--- config.mk ---
export PLATFORM = asap7
export DESIGN_NAME = bcd_clock_core
export DESIGN_NICKNAME = d
export VERILOG_FILES = /design/src/rtl/bcd_clock_core.sv
export SDC_FILE = /design/constraint.sdc
export NUM_CORES = 1
export LEC_CHECK = 0
export ABC_AREA = 1
export BUFFER_PORTS_ARGS = -buffer_cell BUFx4_ASAP7_75t_R
export CELL_PAD_IN_SITES_DETAIL_PLACEMENT = 0
export CELL_PAD_IN_SITES_GLOBAL_PLACEMENT = 1
export CORE_MARGIN = 1
export CORE_UTILIZATION = 46
export CORNER = TC
export DETAILED_ROUTE_END_ITERATION = 8
export PLACE_DENSITY_LB_ADDON = 0.1
export SYNTH_ARGS = -nofsm -noshare
export SYNTH_HDL_FRONTEND = slang
export SYNTH_SLANG_ARGS = --single-unit
export TNS_END_PERCENT = 10
--- constraint.sdc ---
# times in ps, capacitances in fF
create_clock -name clk_i -period 350 [get_ports clk_i]
set_clock_uncertainty 20 [all_clocks]
set_input_delay 52.5 -clock clk_i [delete_from_list [all_inputs] [get_ports clk_i]]
set_output_delay 52.5 -clock clk_i [all_outputs]
set_load 1 [all_outputs]
--- src/rtl/bcd_clock_core.sv ---
// Synchronous BCD time-of-day counter with 12/24 h modes, optional external PPS, validated load.
// Latency: TIME and strobes update 1 cycle after the internal tick; EXT_PPS pin to TICK is 3 cycles.
// Backpressure: none; a tick while RUN=0 or coincident with a valid load is dropped, never queued.
module bcd_clock_core #(
  parameter int CLK_HZ      = 12000000,
  parameter int FAST_DIV    = 1000,
  parameter int HOUR_24     = 1,
  parameter int USE_EXT_PPS = 0
) (
  input  logic        clk_i,
  input  logic        rst_ni,
  input  logic        ext_pps_i,
  input  logic        run_i,
  input  logic        fast_i,
  input  logic        load_i,
  input  logic [23:0] load_time_i,
  input  logic        load_pm_i,
  output logic [23:0] time_o,
  output logic        pm_o,
  output logic        tick_o,
  output logic        min_evt_o,
  output logic        hour_evt_o,
  output logic        noon_mid_o,
  output logic        load_ack_o,
  output logic        load_err_o
);

  localparam int FAST_TERM = ((CLK_HZ / FAST_DIV) < 1) ? 1 : (CLK_HZ / FAST_DIV);
  localparam int CW        = ($clog2(CLK_HZ) > 0) ? $clog2(CLK_HZ) : 1;
  localparam logic [CW-1:0] NORM_MAX = CW'(CLK_HZ - 1);
  localparam logic [CW-1:0] FAST_MAX = CW'(FAST_TERM - 1);
  localparam logic [23:0]   RST_TIME = (HOUR_24 != 0) ? 24'h000000 : 24'h120000;

  logic [23:0]   time_q;
  logic          pm_q;
  logic [CW-1:0] presc_q, presc_d;
  logic          fast_q;
  logic          pps_s1_q, pps_s2_q, pps_s3_q;
  logic          tick_q, min_evt_q, hour_evt_q, ack_q, err_q;

  // Current digits
  logic [3:0] h1, h0, m1, m0, s1, s0;
  assign {h1, h0, m1, m0, s1, s0} = time_q;

  // Load-request digits
  logic [3:0] l_h1, l_h0, l_m1, l_m0, l_s1, l_s0;
  assign {l_h1, l_h0, l_m1, l_m0, l_s1, l_s0} = load_time_i;

  logic dig_ok, hr_ok, load_valid, load_bad;
  logic use_ext, fast_chg, int_tick, ext_tick, src_tick, adv;
  logic [CW-1:0] presc_max;

  // Load validation: all digits decimal, minutes/seconds tens <= 5, hours in range for the mode
  always_comb begin
    dig_ok = (l_h1 <= 4'd9) && (l_h0 <= 4'd9) && (l_m1 <= 4'd5) &&
             (l_m0 <= 4'd9) && (l_s1 <= 4'd5) && (l_s0 <= 4'd9);
    if (HOUR_24 != 0) hr_ok = (load_time_i[23:16] <= 8'h23);
    else              hr_ok = ((l_h1 == 4'd0) && (l_h0 != 4'd0)) ||
                              ((l_h1 == 4'd1) && (l_h0 <= 4'd2));
    load_valid = load_i && dig_ok && hr_ok;
    load_bad   = load_i && !load_valid;
  end

  // Tick source selection; FAST always uses the internal divisor even in PPS mode
  always_comb begin
    use_ext   = (USE_EXT_PPS != 0) && !fast_i;
    fast_chg  = fast_i ^ fast_q;
    presc_max = fast_i ? FAST_MAX : NORM_MAX;
    int_tick  = run_i && !use_ext && !fast_chg && (presc_q == presc_max);
    ext_tick  = pps_s2_q && !pps_s3_q;
    src_tick  = use_ext ? ext_tick : int_tick;
    adv       = src_tick && run_i && !load_valid;
    if (load_valid || !run_i || use_ext || fast_chg || (presc_q >= presc_max))
      presc_d = '0;
    else
      presc_d = presc_q + CW'(1);
  end

  logic       wrap_s0, wrap_s1, wrap_m0, wrap_m1;
  logic [3:0] n_s0, n_s1, n_m0, n_m1;
  logic [7:0] n_hr;
  logic       n_pm;

  // Next time value for one-second advance, with ripple carries between digits
  always_comb begin
    wrap_s0 = (s0 == 4'd9);
    wrap_s1 = wrap_s0 && (s1 == 4'd5);
    wrap_m0 = wrap_s1 && (m0 == 4'd9);
    wrap_m1 = wrap_m0 && (m1 == 4'd5);
    n_s0 = wrap_s0 ? 4'd0 : s0 + 4'd1;
    n_s1 = wrap_s0 ? ((s1 == 4'd5) ? 4'd0 : s1 + 4'd1) : s1;
    n_m0 = wrap_s1 ? ((m0 == 4'd9) ? 4'd0 : m0 + 4'd1) : m0;
    n_m1 = wrap_m0 ? ((m1 == 4'd5) ? 4'd0 : m1 + 4'd1) : m1;
    n_hr = {h1, h0};
    n_pm = pm_q;
    if (wrap_m1) begin
      if ((HOUR_24 != 0) && ({h1, h0} == 8'h23)) begin
        n_hr = 8'h00;
      end else if ((HOUR_24 == 0) && ({h1, h0} == 8'h11)) begin
        n_hr = 8'h12;
        n_pm = !pm_q;
      end else if ((HOUR_24 == 0) && ({h1, h0} == 8'h12)) begin
        n_hr = 8'h01;
      end else if (h0 == 4'd9) begin
        n_hr = {h1 + 4'd1, 4'd0};
      end else begin
        n_hr = {h1, h0 + 4'd1};
      end
    end
  end

  // State, synchroniser and registered strobes
  always_ff @(posedge clk_i or negedge rst_ni) begin
    if (!rst_ni) begin
      time_q     <= RST_TIME;
      pm_q       <= 1'b0;
      presc_q    <= '0;
      fast_q     <= 1'b0;
      pps_s1_q   <= 1'b0;
      pps_s2_q   <= 1'b0;
      pps_s3_q   <= 1'b0;
      tick_q     <= 1'b0;
      min_evt_q  <= 1'b0;
      hour_evt_q <= 1'b0;
      ack_q      <= 1'b0;
      err_q      <= 1'b0;
    end else begin
      pps_s1_q   <= ext_pps_i;
      pps_s2_q   <= pps_s1_q;
      pps_s3_q   <= pps_s2_q;
      fast_q     <= fast_i;
      presc_q    <= presc_d;
      tick_q     <= adv;
      min_evt_q  <= adv && wrap_s1;
      hour_evt_q <= adv && wrap_m1;
      ack_q      <= load_valid;
      err_q      <= load_bad;
      if (load_valid) begin
        time_q <= load_time_i;
        pm_q   <= (HOUR_24 != 0) ? 1'b0 : load_pm_i;
      end else if (adv) begin
        time_q <= {n_hr, n_m1, n_m0, n_s1, n_s0};
        pm_q   <= n_pm;
      end
    end
  end

  assign time_o     = time_q;
  assign pm_o       = pm_q;
  assign tick_o     = tick_q;
  assign min_evt_o  = min_evt_q;
  assign hour_evt_o = hour_evt_q;
  assign load_ack_o = ack_q;
  assign load_err_o = err_q;
  assign noon_mid_o = (m1 == 4'd0) && (m0 == 4'd0) &&
                      ((HOUR_24 != 0) ? (({h1, h0} == 8'h00) || ({h1, h0} == 8'h12))
                                      : ({h1, h0} == 8'h12));

endmodule
==> results of run 1 <==
-- registers in the layout, summed over array words and instances (netlist names) --
| name | cells |
|---|---|
| hour_evt_o | 1 |
| load_ack_o | 1 |
| tick_o | 1 |
| time_o | 24 |
| presc_q | 24 |
| fast_q | 1 |
| load_err_o | 1 |
| min_evt_o | 1 |
-- layout make-up --
class / instances / area (um^2)
fillers: 743 / 51.8
multi-input cells: 319 / 34.5
flip-flops and latches: 54 / 20.5
repair buffers: 92 / 9.19
inverters: 75 / 3.41
tie cells: 55 / 2.41
well taps: 82 / 2.39
clock buffers: 6 / 0.685
clock inverters: 1 / 0.0729
-- cells in the mapped netlist (all sizes together) (2+ instances only) --
master / number
INV: 75
NAND2: 74
NOR2: 70
DFFASRHQN: 54
AO21: 26
OAI21: 26
AND3: 24
XOR2: 22
AOI21: 16
NAND3: 14
BUF: 11
AND4: 10
AND2: 7
OR3: 6
XNOR2: 6
AOI22: 3
OAI22: 3
OR4: 3
AO22: 2
NOR3: 2
-- layout by cell type, fill, tap and decap left out, types with 2 or more instances in the layout --
cell type / instances
NAND2x2: 13
BUFx6f: 7
NAND2x1: 61
AO22x1: 2
OR3x1: 6
NOR3x1: 2
AND3x1: 22
OAI21x1: 26
BUFx4: 63
XOR2x2: 22
BUFx3: 16
OR4x1: 3
NOR2x2: 7
INVx3: 2
INVx1: 67
TIEHIx1: 54
AO21x1: 24
INVx2: 7
AO21x2: 2
XNOR2x2: 5
AND4x1: 10
OAI22x1: 3
AND2x2: 7
AOI21x1: 16
NOR2x1: 63
NAND3x1: 13
AND3x2: 2
BUFx2: 10
DFFASRHQNx1: 54
AOI22x1: 3
-- stage by stage --
step	hold WS (ps)	setup TNS [ps]
2_1_floorplan	11.3	0
3_3_place_gp	49.3	-14.0
3_5_place_dp	49.5	-25.6
4_1_cts	2.79	0
5_1_grt	5.05	0
6_report	6.60	0
-- kinds of logic (layout without fill, tap and decap cells) --
group,Yosys count,count (layout),synth area share
AOI/OAI and AO/OA,79,79,0.147
DFF,54,54,0.345
xor gates and xnor gates,28,28,0.0759
other,2,55,0.00147
buffers and inverters,86,174,0.0764
and+or+nand+nor,212,212,0.355
-- worst max-delay path, delay by kind of cell, from the launching register on --
family                 cells  cell delay, ps
AO/OA/AOI/OAI              2              29
buffers and inverters      2              43
AND/OR/NAND/NOR            7             141
flip-flops                 1              78
-- power by group through the flow --
stage / registers, uW / logic (uW) / clock network, uW
floorplan: 122 / 47.9 / 0
global placement: 122 / 75.4 / 0
detailed placement: 123 / 75.7 / 0
CTS: 119 / 77.7 / 98.1
global route: 119 / 81.9 / 105
finish: 119 / 77.4 / 95.4
-- worst max-delay path by stage --
stage	start	to	slack [ps]	cells after the start
3_5_place_dp	fast_i	time_o[17]$_DFFE_PN0P_	-7	13
4_1_cts	presc_q[0]$_DFF_PN0_	time_o[1]$_DFFE_PN0P_	8	10
2_1_floorplan	presc_q[21]$_DFF_PN0_	time_o[20]$_DFFE_PN0P_	21	11
5_1_grt	presc_q[10]$_DFF_PN0_	presc_q[2]$_DFF_PN0_	2	10
6_report	presc_q[21]$_DFF_PN0_	time_o[17]$_DFFE_PN0P_	14	11
3_3_place_gp	fast_i	time_o[16]$_DFFE_PN0P_	-4	13
-- what timing repair did --
| item | in CTS | in global routing |
|---|---|---|
| gates resized for setup | 0 | 6 |
| hold endpoints to repair | 46 | 1 |
| hold buffers | 9 | 1 |
| endpoints found under the setup margin | 0 | 17 |
-- layer usage --
layer	track usage	up-vias	wire (um)
M7	0	-	0
M6	0	0	0
M5	0.0218	0	32
M4	0.0233	36	74
M3	0.179	175	600
M2	0.182	2315	447
M1	-	1683	-
==> flow_summary.ini, run 1 <==
[logic_synthesis]
synth-seq-area-share = 0.345
synth.largest_area_cell = DFFASRHQNx1
synth_flop_cell = DFFASRHQNx1
synth_seq_cells = 54
async_flop_share = 1.00
yosysUniqueCellTypes = 38
synthCells = 461
synth_warnings = 1
netlist.area_leader.share = 0.345
synth_area_um2 = 59.4
synth.avg_cell_area_um2 = 0.129
synth.area.top_cells = DFFASRHQNx1 (34%), NOR2x1 (9.4%), NAND2x1 (9.3%)

[sta]
worst_slew_pin_slew_ps = 137
final_max_slew_viol_count = 0
hold_violations = 0
worst_slack_ps = 14.1
slew_headroom = 0.570
fmax_ghz = 2.98
layout_min_cycle_time_ps = 336
setup_viol = 0
rsz0062_at_grt = no
fin_crit_sh = 0.960

[floorplanning]
start_util = 0.475
die_h_um = 13.4
die_w_um = 13.4
rows = 41
fp.coreArea_um2 = 125
die-area_um2 = 178
ioPinCount = 62

[pwr]
power_frac_seq = 0.407
p_switching_uw = 103
pwr-share-clk = 0.327
power_leakage_uw = 0.0622
power_density_nw_per_um2 = 3990
total_power_uw = 291
pwr-share-comb = 0.266
p_int_uw = 188
swShare = 0.354
peakVddDrop_v = 0.00294

[hold_path]
hold_class = input port to asynchronous set/reset pin

[drt]
via_count = 4209
drc = 0
vias_per_cell = 6.15
drt_pass1_iterations = 4
drt_wl_total_um = 1160
postRouteAntennaNets = 0
avgRoutedWirePerCell_um = 1.69
drt-initial-drc-count = 70

[clock_tree]
cts_tree = done
clk_path_buf_depth = 2
clkTransAtPathRegs_ps = 31
cts_made_buffers = 5
clock-root-buffer = BUFx4
htree_num_levels = 2
clock_latency_ps = 62
cts.sinks = 54
cts_setup_buffers = 0

[critical_path]
reg2reg_depth = 11
crit_path_frequent_cell = NOR2x2
end_kind = flip-flop
start_kind = flip-flop
rrSetupSlack_ps = 14
required_ps = 373
critical_path.max_stage_delay_ps = 78
crit_path_top_delay_cell = DFFASRHQNx1
r2r_end = time_o[17]$_DFFE_PN0P_
r2r-start = presc_q[21]$_DFF_PN0_
crit_fanout = 8
arrival_ps = 359
worstPathCellList = NOR2x1 -> NOR2x2 -> NOR2x2 -> INVx2 -> NOR2x1 -> NAND3x2 -> NOR2x2 -> AOI21x1 -> BUFx4f -> NAND2x2 -> OAI21x1
path_class = flip-flop to flip-flop

[layout]
area_growth_syn_to_layout_pct = 23.1
final_cell_area_um2 = 73.1
drive_above_1_share = 0.281
layout.cells.non_filler = 684
final_util = 0.585
antenna_cells = 0
fin_nets = 633

[job]
max-cap-violations = 0

[global_routing]
grt_pass1_vias = 4113
grt_overflow = 0
grt.total_usage = 0.0836
grt_pass1_wl_um = 1920
grt_max_degree = 55

[placed_design]
pre_cts_ws_ps = -6.67
place_area_um2 = 71.4
dpl.hpwl_um = 899
place_congestion = 0.541
io_buffers = 58
place_inst = 667

[status]
status = finished, final reports clean
Note: power is estimated with default switching activity, not from simulation.
==> run 2: changes to the inputs <==
Settings changed: GPL_TIMING_DRIVEN from default to 0.
==> flow_summary.ini, run 2 (synthesized netlist as in run 1, its figures left out) <==
[status]
status = finished with violations
violations = hold timing

[sta]
slew_headroom = 0.390
setup_viol = 0
rsz0062_at_grt = yes
hold_violations = 5
fin_crit_sh = 0.974
worst_slew_pin_slew_ps = 195
final_max_slew_viol_count = 0
layout_min_cycle_time_ps = 341
whs_ps = -10.9
fmax_ghz = 2.93

[clock_tree]
cts.sinks = 54
htree_num_levels = 2
clock-root-buffer = BUFx4
cts_tree = done
clock_latency_ps = 62
clk_path_buf_depth = 2
clkTransAtPathRegs_ps = 31
cts_made_buffers = 5

[drt]
avgRoutedWirePerCell_um = 1.78
drc = 0
m4WireLength_um = 73
postRouteAntennaNets = 0
via_count = 4280
drt_wl_total_um = 1220
vias_per_cell = 6.26
wl_m2_um = 458
drt_pass1_iterations = 4
drt-initial-drc-count = 67
m3_length_um = 652

[layout]
final_util = 0.586
layout_commonest_cell = INVx1
fin_nets = 632
drive_above_1_share = 0.284
fill_cells = 743
antenna_cells = 0
final_cell_mix = INVx1 (67), BUFx4 (63), NOR2x1 (61), NAND2x1 (61)
area_growth_syn_to_layout_pct = 23.4
layout.cells.non_filler = 684

[floorplanning]
die_w_um = 13.4
start_util = 0.475
ioPinCount = 62
die_h_um = 13.4
fp.coreArea_um2 = 125
rows = 41
die-area_um2 = 178

[global_routing]
grt_pass1_vias = 4114
grt_pass1_wl_um = 1980
grt_max_degree = 55
grt.total_usage = 0.0865
grt_overflow = 0

[critical_path]
start_kind = flip-flop
arrival_ps = 366
crit_path_top_delay_cell = DFFASRHQNx1
required_ps = 375
crit_fanout = 6
crit_path_frequent_cell = NOR2x2
critical_path.max_stage_delay_ps = 84
path_class = flip-flop to flip-flop
end_kind = flip-flop
worstPathCellList = AOI21x1 -> NOR2x2 -> NAND2x2 -> NOR2x2 -> NAND3x2 -> NOR2x2 -> AOI21x1 -> BUFx6f -> OAI21x1 -> NAND2x2

[placed_design]
io_buffers = 58
dpl.hpwl_um = 938
place_congestion = 0.558
place_inst = 654

[pwr]
power_leakage_uw = 0.0619
total_power_uw = 298
power_density_nw_per_um2 = 4070
peakVddDrop_v = 0.00328

[hold_path]
hold_class = input port to asynchronous set/reset pin

[job]
max-cap-violations = 0
[run 2: changes by cell type in the layout (fill, tap and decap cells not counted), sizes merged]
cell and change:
BUF -1, INV +1
[run 2: report_power, final]
group / switching, uW / internal [uW] / leakage [uW]
combinational: 39.4 / 36.8 / 0.0528
sequential: 5.85 / 113 / 0.00801
clock: 63.7 / 39.2 / 0.00109
[run 2: final cells by class]
cell class,instances,area (um^2),area share
clock buffers,6,0.685,0.00936
inverters,75,3.41,0.0466
tie cells,55,2.41,0.0329
well taps,82,2.39,0.0327
clock inverters,2,0.204,0.00279
plain buffers,11,1.21,0.0165
flip-flops and latches,54,20.5,0.280
multi-input cells,319,34.7,0.475
repair buffers,80,7.70,0.105
[run 2: routing by layer]
| metal | vias up | track usage | part of all wire |
|---|---|---|---|
| M4 | 39 | 0.0219 | 0.060 |
| M1 | 1682 | - | - |
| M3 | 181 | 0.190 | 0.53 |
| M7 | - | 0 | 0 |
| M2 | 2378 | 0.186 | 0.38 |
| M5 | 0 | 0.0216 | 0.028 |
| M6 | 0 | 0 | 0 |
[run 2: per-stage QoR]
step	hold slack [ps]	area (um^2)	worst slack (ps)	TNS (ps)
final	-10.9	73.2	8.96	0
after global routing	2.68	73.2	-1.59	-1.82
after CTS	4.27	72.1	-2.21	-2.21
after detailed placement	49.9	70.0	-17.1	-417
after global placement	49.5	70.0	-14.1	-320
after floorplan	11.3	61.7	20.6	0
[run 2: repair_timing]
item / CTS / global route
setup buffers: 5 / 6
hold buffers: 10 / 0
resized for setup: 2 / 11
setup endpoints to repair: 11 / 39
gates cloned: 1 / 0
endpoints found under the hold margin: 62 / 0
pin swaps: 2 / 3
[run 2: final timing paths]
| check | start | to | slack [ps] | cells past startpoint |
|---|---|---|---|---|
| min in group clk_i | load_time_i[0] | time_o[0]$_DFFE_PN0P_ | 6 | 3 |
| hold reg to reg | time_o[14]$_DFFE_PN0P_ | time_o[14]$_DFFE_PN0P_ | 49 | 1 |
| setup reg to reg | presc_q[13]$_DFF_PN0_ | time_o[20]$_DFFE_PN0P_ | 9 | 10 |
| setup / recovery | presc_q[13]$_DFF_PN0_ | time_o[20]$_DFFE_PN0P_ | 9 | 10 |
| hold / removal | rst_ni | presc_q[19]$_DFF_PN0_ | -11 | 2 |
| max in group asynchronous | rst_ni | time_o[0]$_DFFE_PN0P_ | 253 | 2 |
[run 2: worst max-delay path: cells and delay by family (launching register included)]
| kind | cells | cell delay [ps] |
|---|---|---|
| and+or+nand+nor | 6 | 110 |
| AOI/OAI and AO/OA | 3 | 75 |
| DFF | 1 | 84 |
| buffers and inverters | 1 | 30 |
==> run 3: changes to the inputs <==
Settings changed: CELL_PAD_IN_SITES_DETAIL_PLACEMENT 0 to default, CELL_PAD_IN_SITES_GLOBAL_PLACEMENT 1 to default, CORE_UTILIZATION 46 to 55, CTS_CLUSTER_DIAMETER from default to 8, PLACE_DENSITY from default to 0.78, PLACE_DENSITY_LB_ADDON 0.1 to default.
==> flow_summary.ini, run 3 (synthesized netlist as in run 1, its figures left out) <==
[status]
status = finished, final reports clean

[sta]
setup_viol = 0
hold_violations = 0
rsz0062_at_grt = yes
layout_min_cycle_time_ps = 339
worst_slack_ps = 10.8
slew_headroom = 0.555
fin_crit_sh = 0.969
worst_slew_pin_slew_ps = 142
fmax_ghz = 2.95
final_max_slew_viol_count = 0
tns_ps = 0

[drt]
m4WireLength_um = 93
drt-initial-drc-count = 71
vias_per_cell = 6.34
drc = 0
m3_length_um = 604
avgRoutedWirePerCell_um = 1.69
via_count = 4307
highest_layer = M5
wl_m2_um = 417
drt_wl_total_um = 1150
postRouteAntennaNets = 0
drt_pass1_iterations = 3

[critical_path]
r2r-start = presc_q[12]$_DFF_PN0_
end_kind = flip-flop
r2r_end = time_o[4]$_DFFE_PN0P_
start_kind = flip-flop
required_ps = 375
path_class = flip-flop to flip-flop
cp-startpoint = presc_q[12]$_DFF_PN0_
cp-endpoint = time_o[4]$_DFFE_PN0P_
rrSetupSlack_ps = 11
reg2reg_depth = 11
arrival_ps = 364
crit_fanout = 5

[placed_design]
io_buffers = 58
place_inst = 648
place_congestion = 0.540
dpl.hpwl_um = 894
pre_cts_ws_ps = -17.5

[hold_path]
hold_class = input port to asynchronous set/reset pin

[global_routing]
grt_pass1_wl_um = 1890
grt.total_usage = 0.0938
grt_max_degree = 55
grt_pass1_vias = 4112
grt_overflow = 0

[floorplanning]
die-area_um2 = 153
fp.coreArea_um2 = 106
die_h_um = 12.4
rows = 38
start_util = 0.561
ioPinCount = 62
die_w_um = 12.4

[layout]
fin_nets = 633
drive_above_1_share = 0.284
regArea_um2 = 20.5
area_growth_syn_to_layout_pct = 22.8
layout_commonest_cell = INVx1
multiInputGateArea_um2 = 34.6
fill_cells = 598
final_cell_mix = INVx1 (67), NOR2x1 (61), NAND2x1 (61), BUFx4 (58)
layout.cells.non_filler = 679
final_util = 0.689
antenna_cells = 0

[clock_tree]
clock-root-buffer = BUFx2
cts_tree = done
cts_made_buffers = 5
htree_num_levels = 2
clk_path_buf_depth = 2
clock_latency_ps = 63
clkTransAtPathRegs_ps = 53
cts.sinks = 54

[pwr]
power_frac_seq = 0.424
p_switching_uw = 109
p_int_uw = 171
total_power_uw = 280
power_leakage_uw = 0.0611
peakVddDrop_v = 0.00223
pwr-share-clk = 0.301
swShare = 0.390
pwr-share-comb = 0.276
power_density_nw_per_um2 = 3840

[job]
max-cap-violations = 0
run 3: worst min-delay path by stage:
| stage | startpoint | endpoint | depth (start not counted) |
|---|---|---|---|
| after floorplan | rst_ni | fast_q$_DFF_PN0_ | 0 |
| after global placement | presc_q[23]$_DFF_PN0_ | presc_q[23]$_DFF_PN0_ | 1 |
| after detailed placement | presc_q[23]$_DFF_PN0_ | presc_q[23]$_DFF_PN0_ | 1 |
| after CTS | rst_ni | time_o[3]$_DFFE_PN0P_ | 2 |
| after global routing | rst_ni | time_o[2]$_DFFE_PN0P_ | 2 |
| final | rst_ni | time_o[3]$_DFFE_PN0P_ | 2 |
run 3: worst max-delay path, stage by stage (launching register included):
cell and delay, ps:
DFFASRHQNx1 64, BUFx2 31, AOI21x1 21, NOR2x2 20
NAND2x2 16, NOR2x2 15, INVx1 18, NOR2x2 20
NAND2x1 33, AO21x2 36, NAND2x1 13, NAND2x1 14
run 3: timing repair:
action	4_1_cts	5_1_grt
gates resized for setup	2	8
setup buffers	5	5
hold buffers	12	0
gates cloned	0	1
pin swaps	1	2
setup endpoints to repair	17	40
hold endpoints to repair	64	0
run 3: routing by layer:
layer	global-route usage	vias up
M1	-	1683
M2	0.209	2386
M3	0.205	201
M4	0.0192	37
M5	0.0226	0
M6	0	0
M7	0	-
run 3: power groups by stage:
stage                     sequential [uW]  clock [uW]  combinational, uW
after floorplan                       122           0               47.9
after CTS                             119        86.1               76.6
final                                 118        84.1               77.2
after detailed placement              123           0               73.2
after global routing                  119        91.0               80.9
after global placement                123           0               72.4
run 3: cell type report:
cell class              count  area share
multi-input cells         319       0.474
inverters                  75      0.0468
clock buffers               5     0.00500
flip-flops and latches     54       0.281
clock inverters             3     0.00680
plain buffers              11      0.0166
well taps                  76      0.0304
repair buffers             81       0.106
tie cells                  55      0.0330
run 3: stage by stage:
step	instance area, um^2	hold WS (ps)
after global routing	72.9	0.183
after detailed placement	69.8	49.4
final	72.9	0.111
after CTS	72.0	2.03
after global placement	69.8	48.7
after floorplan	61.7	11.3
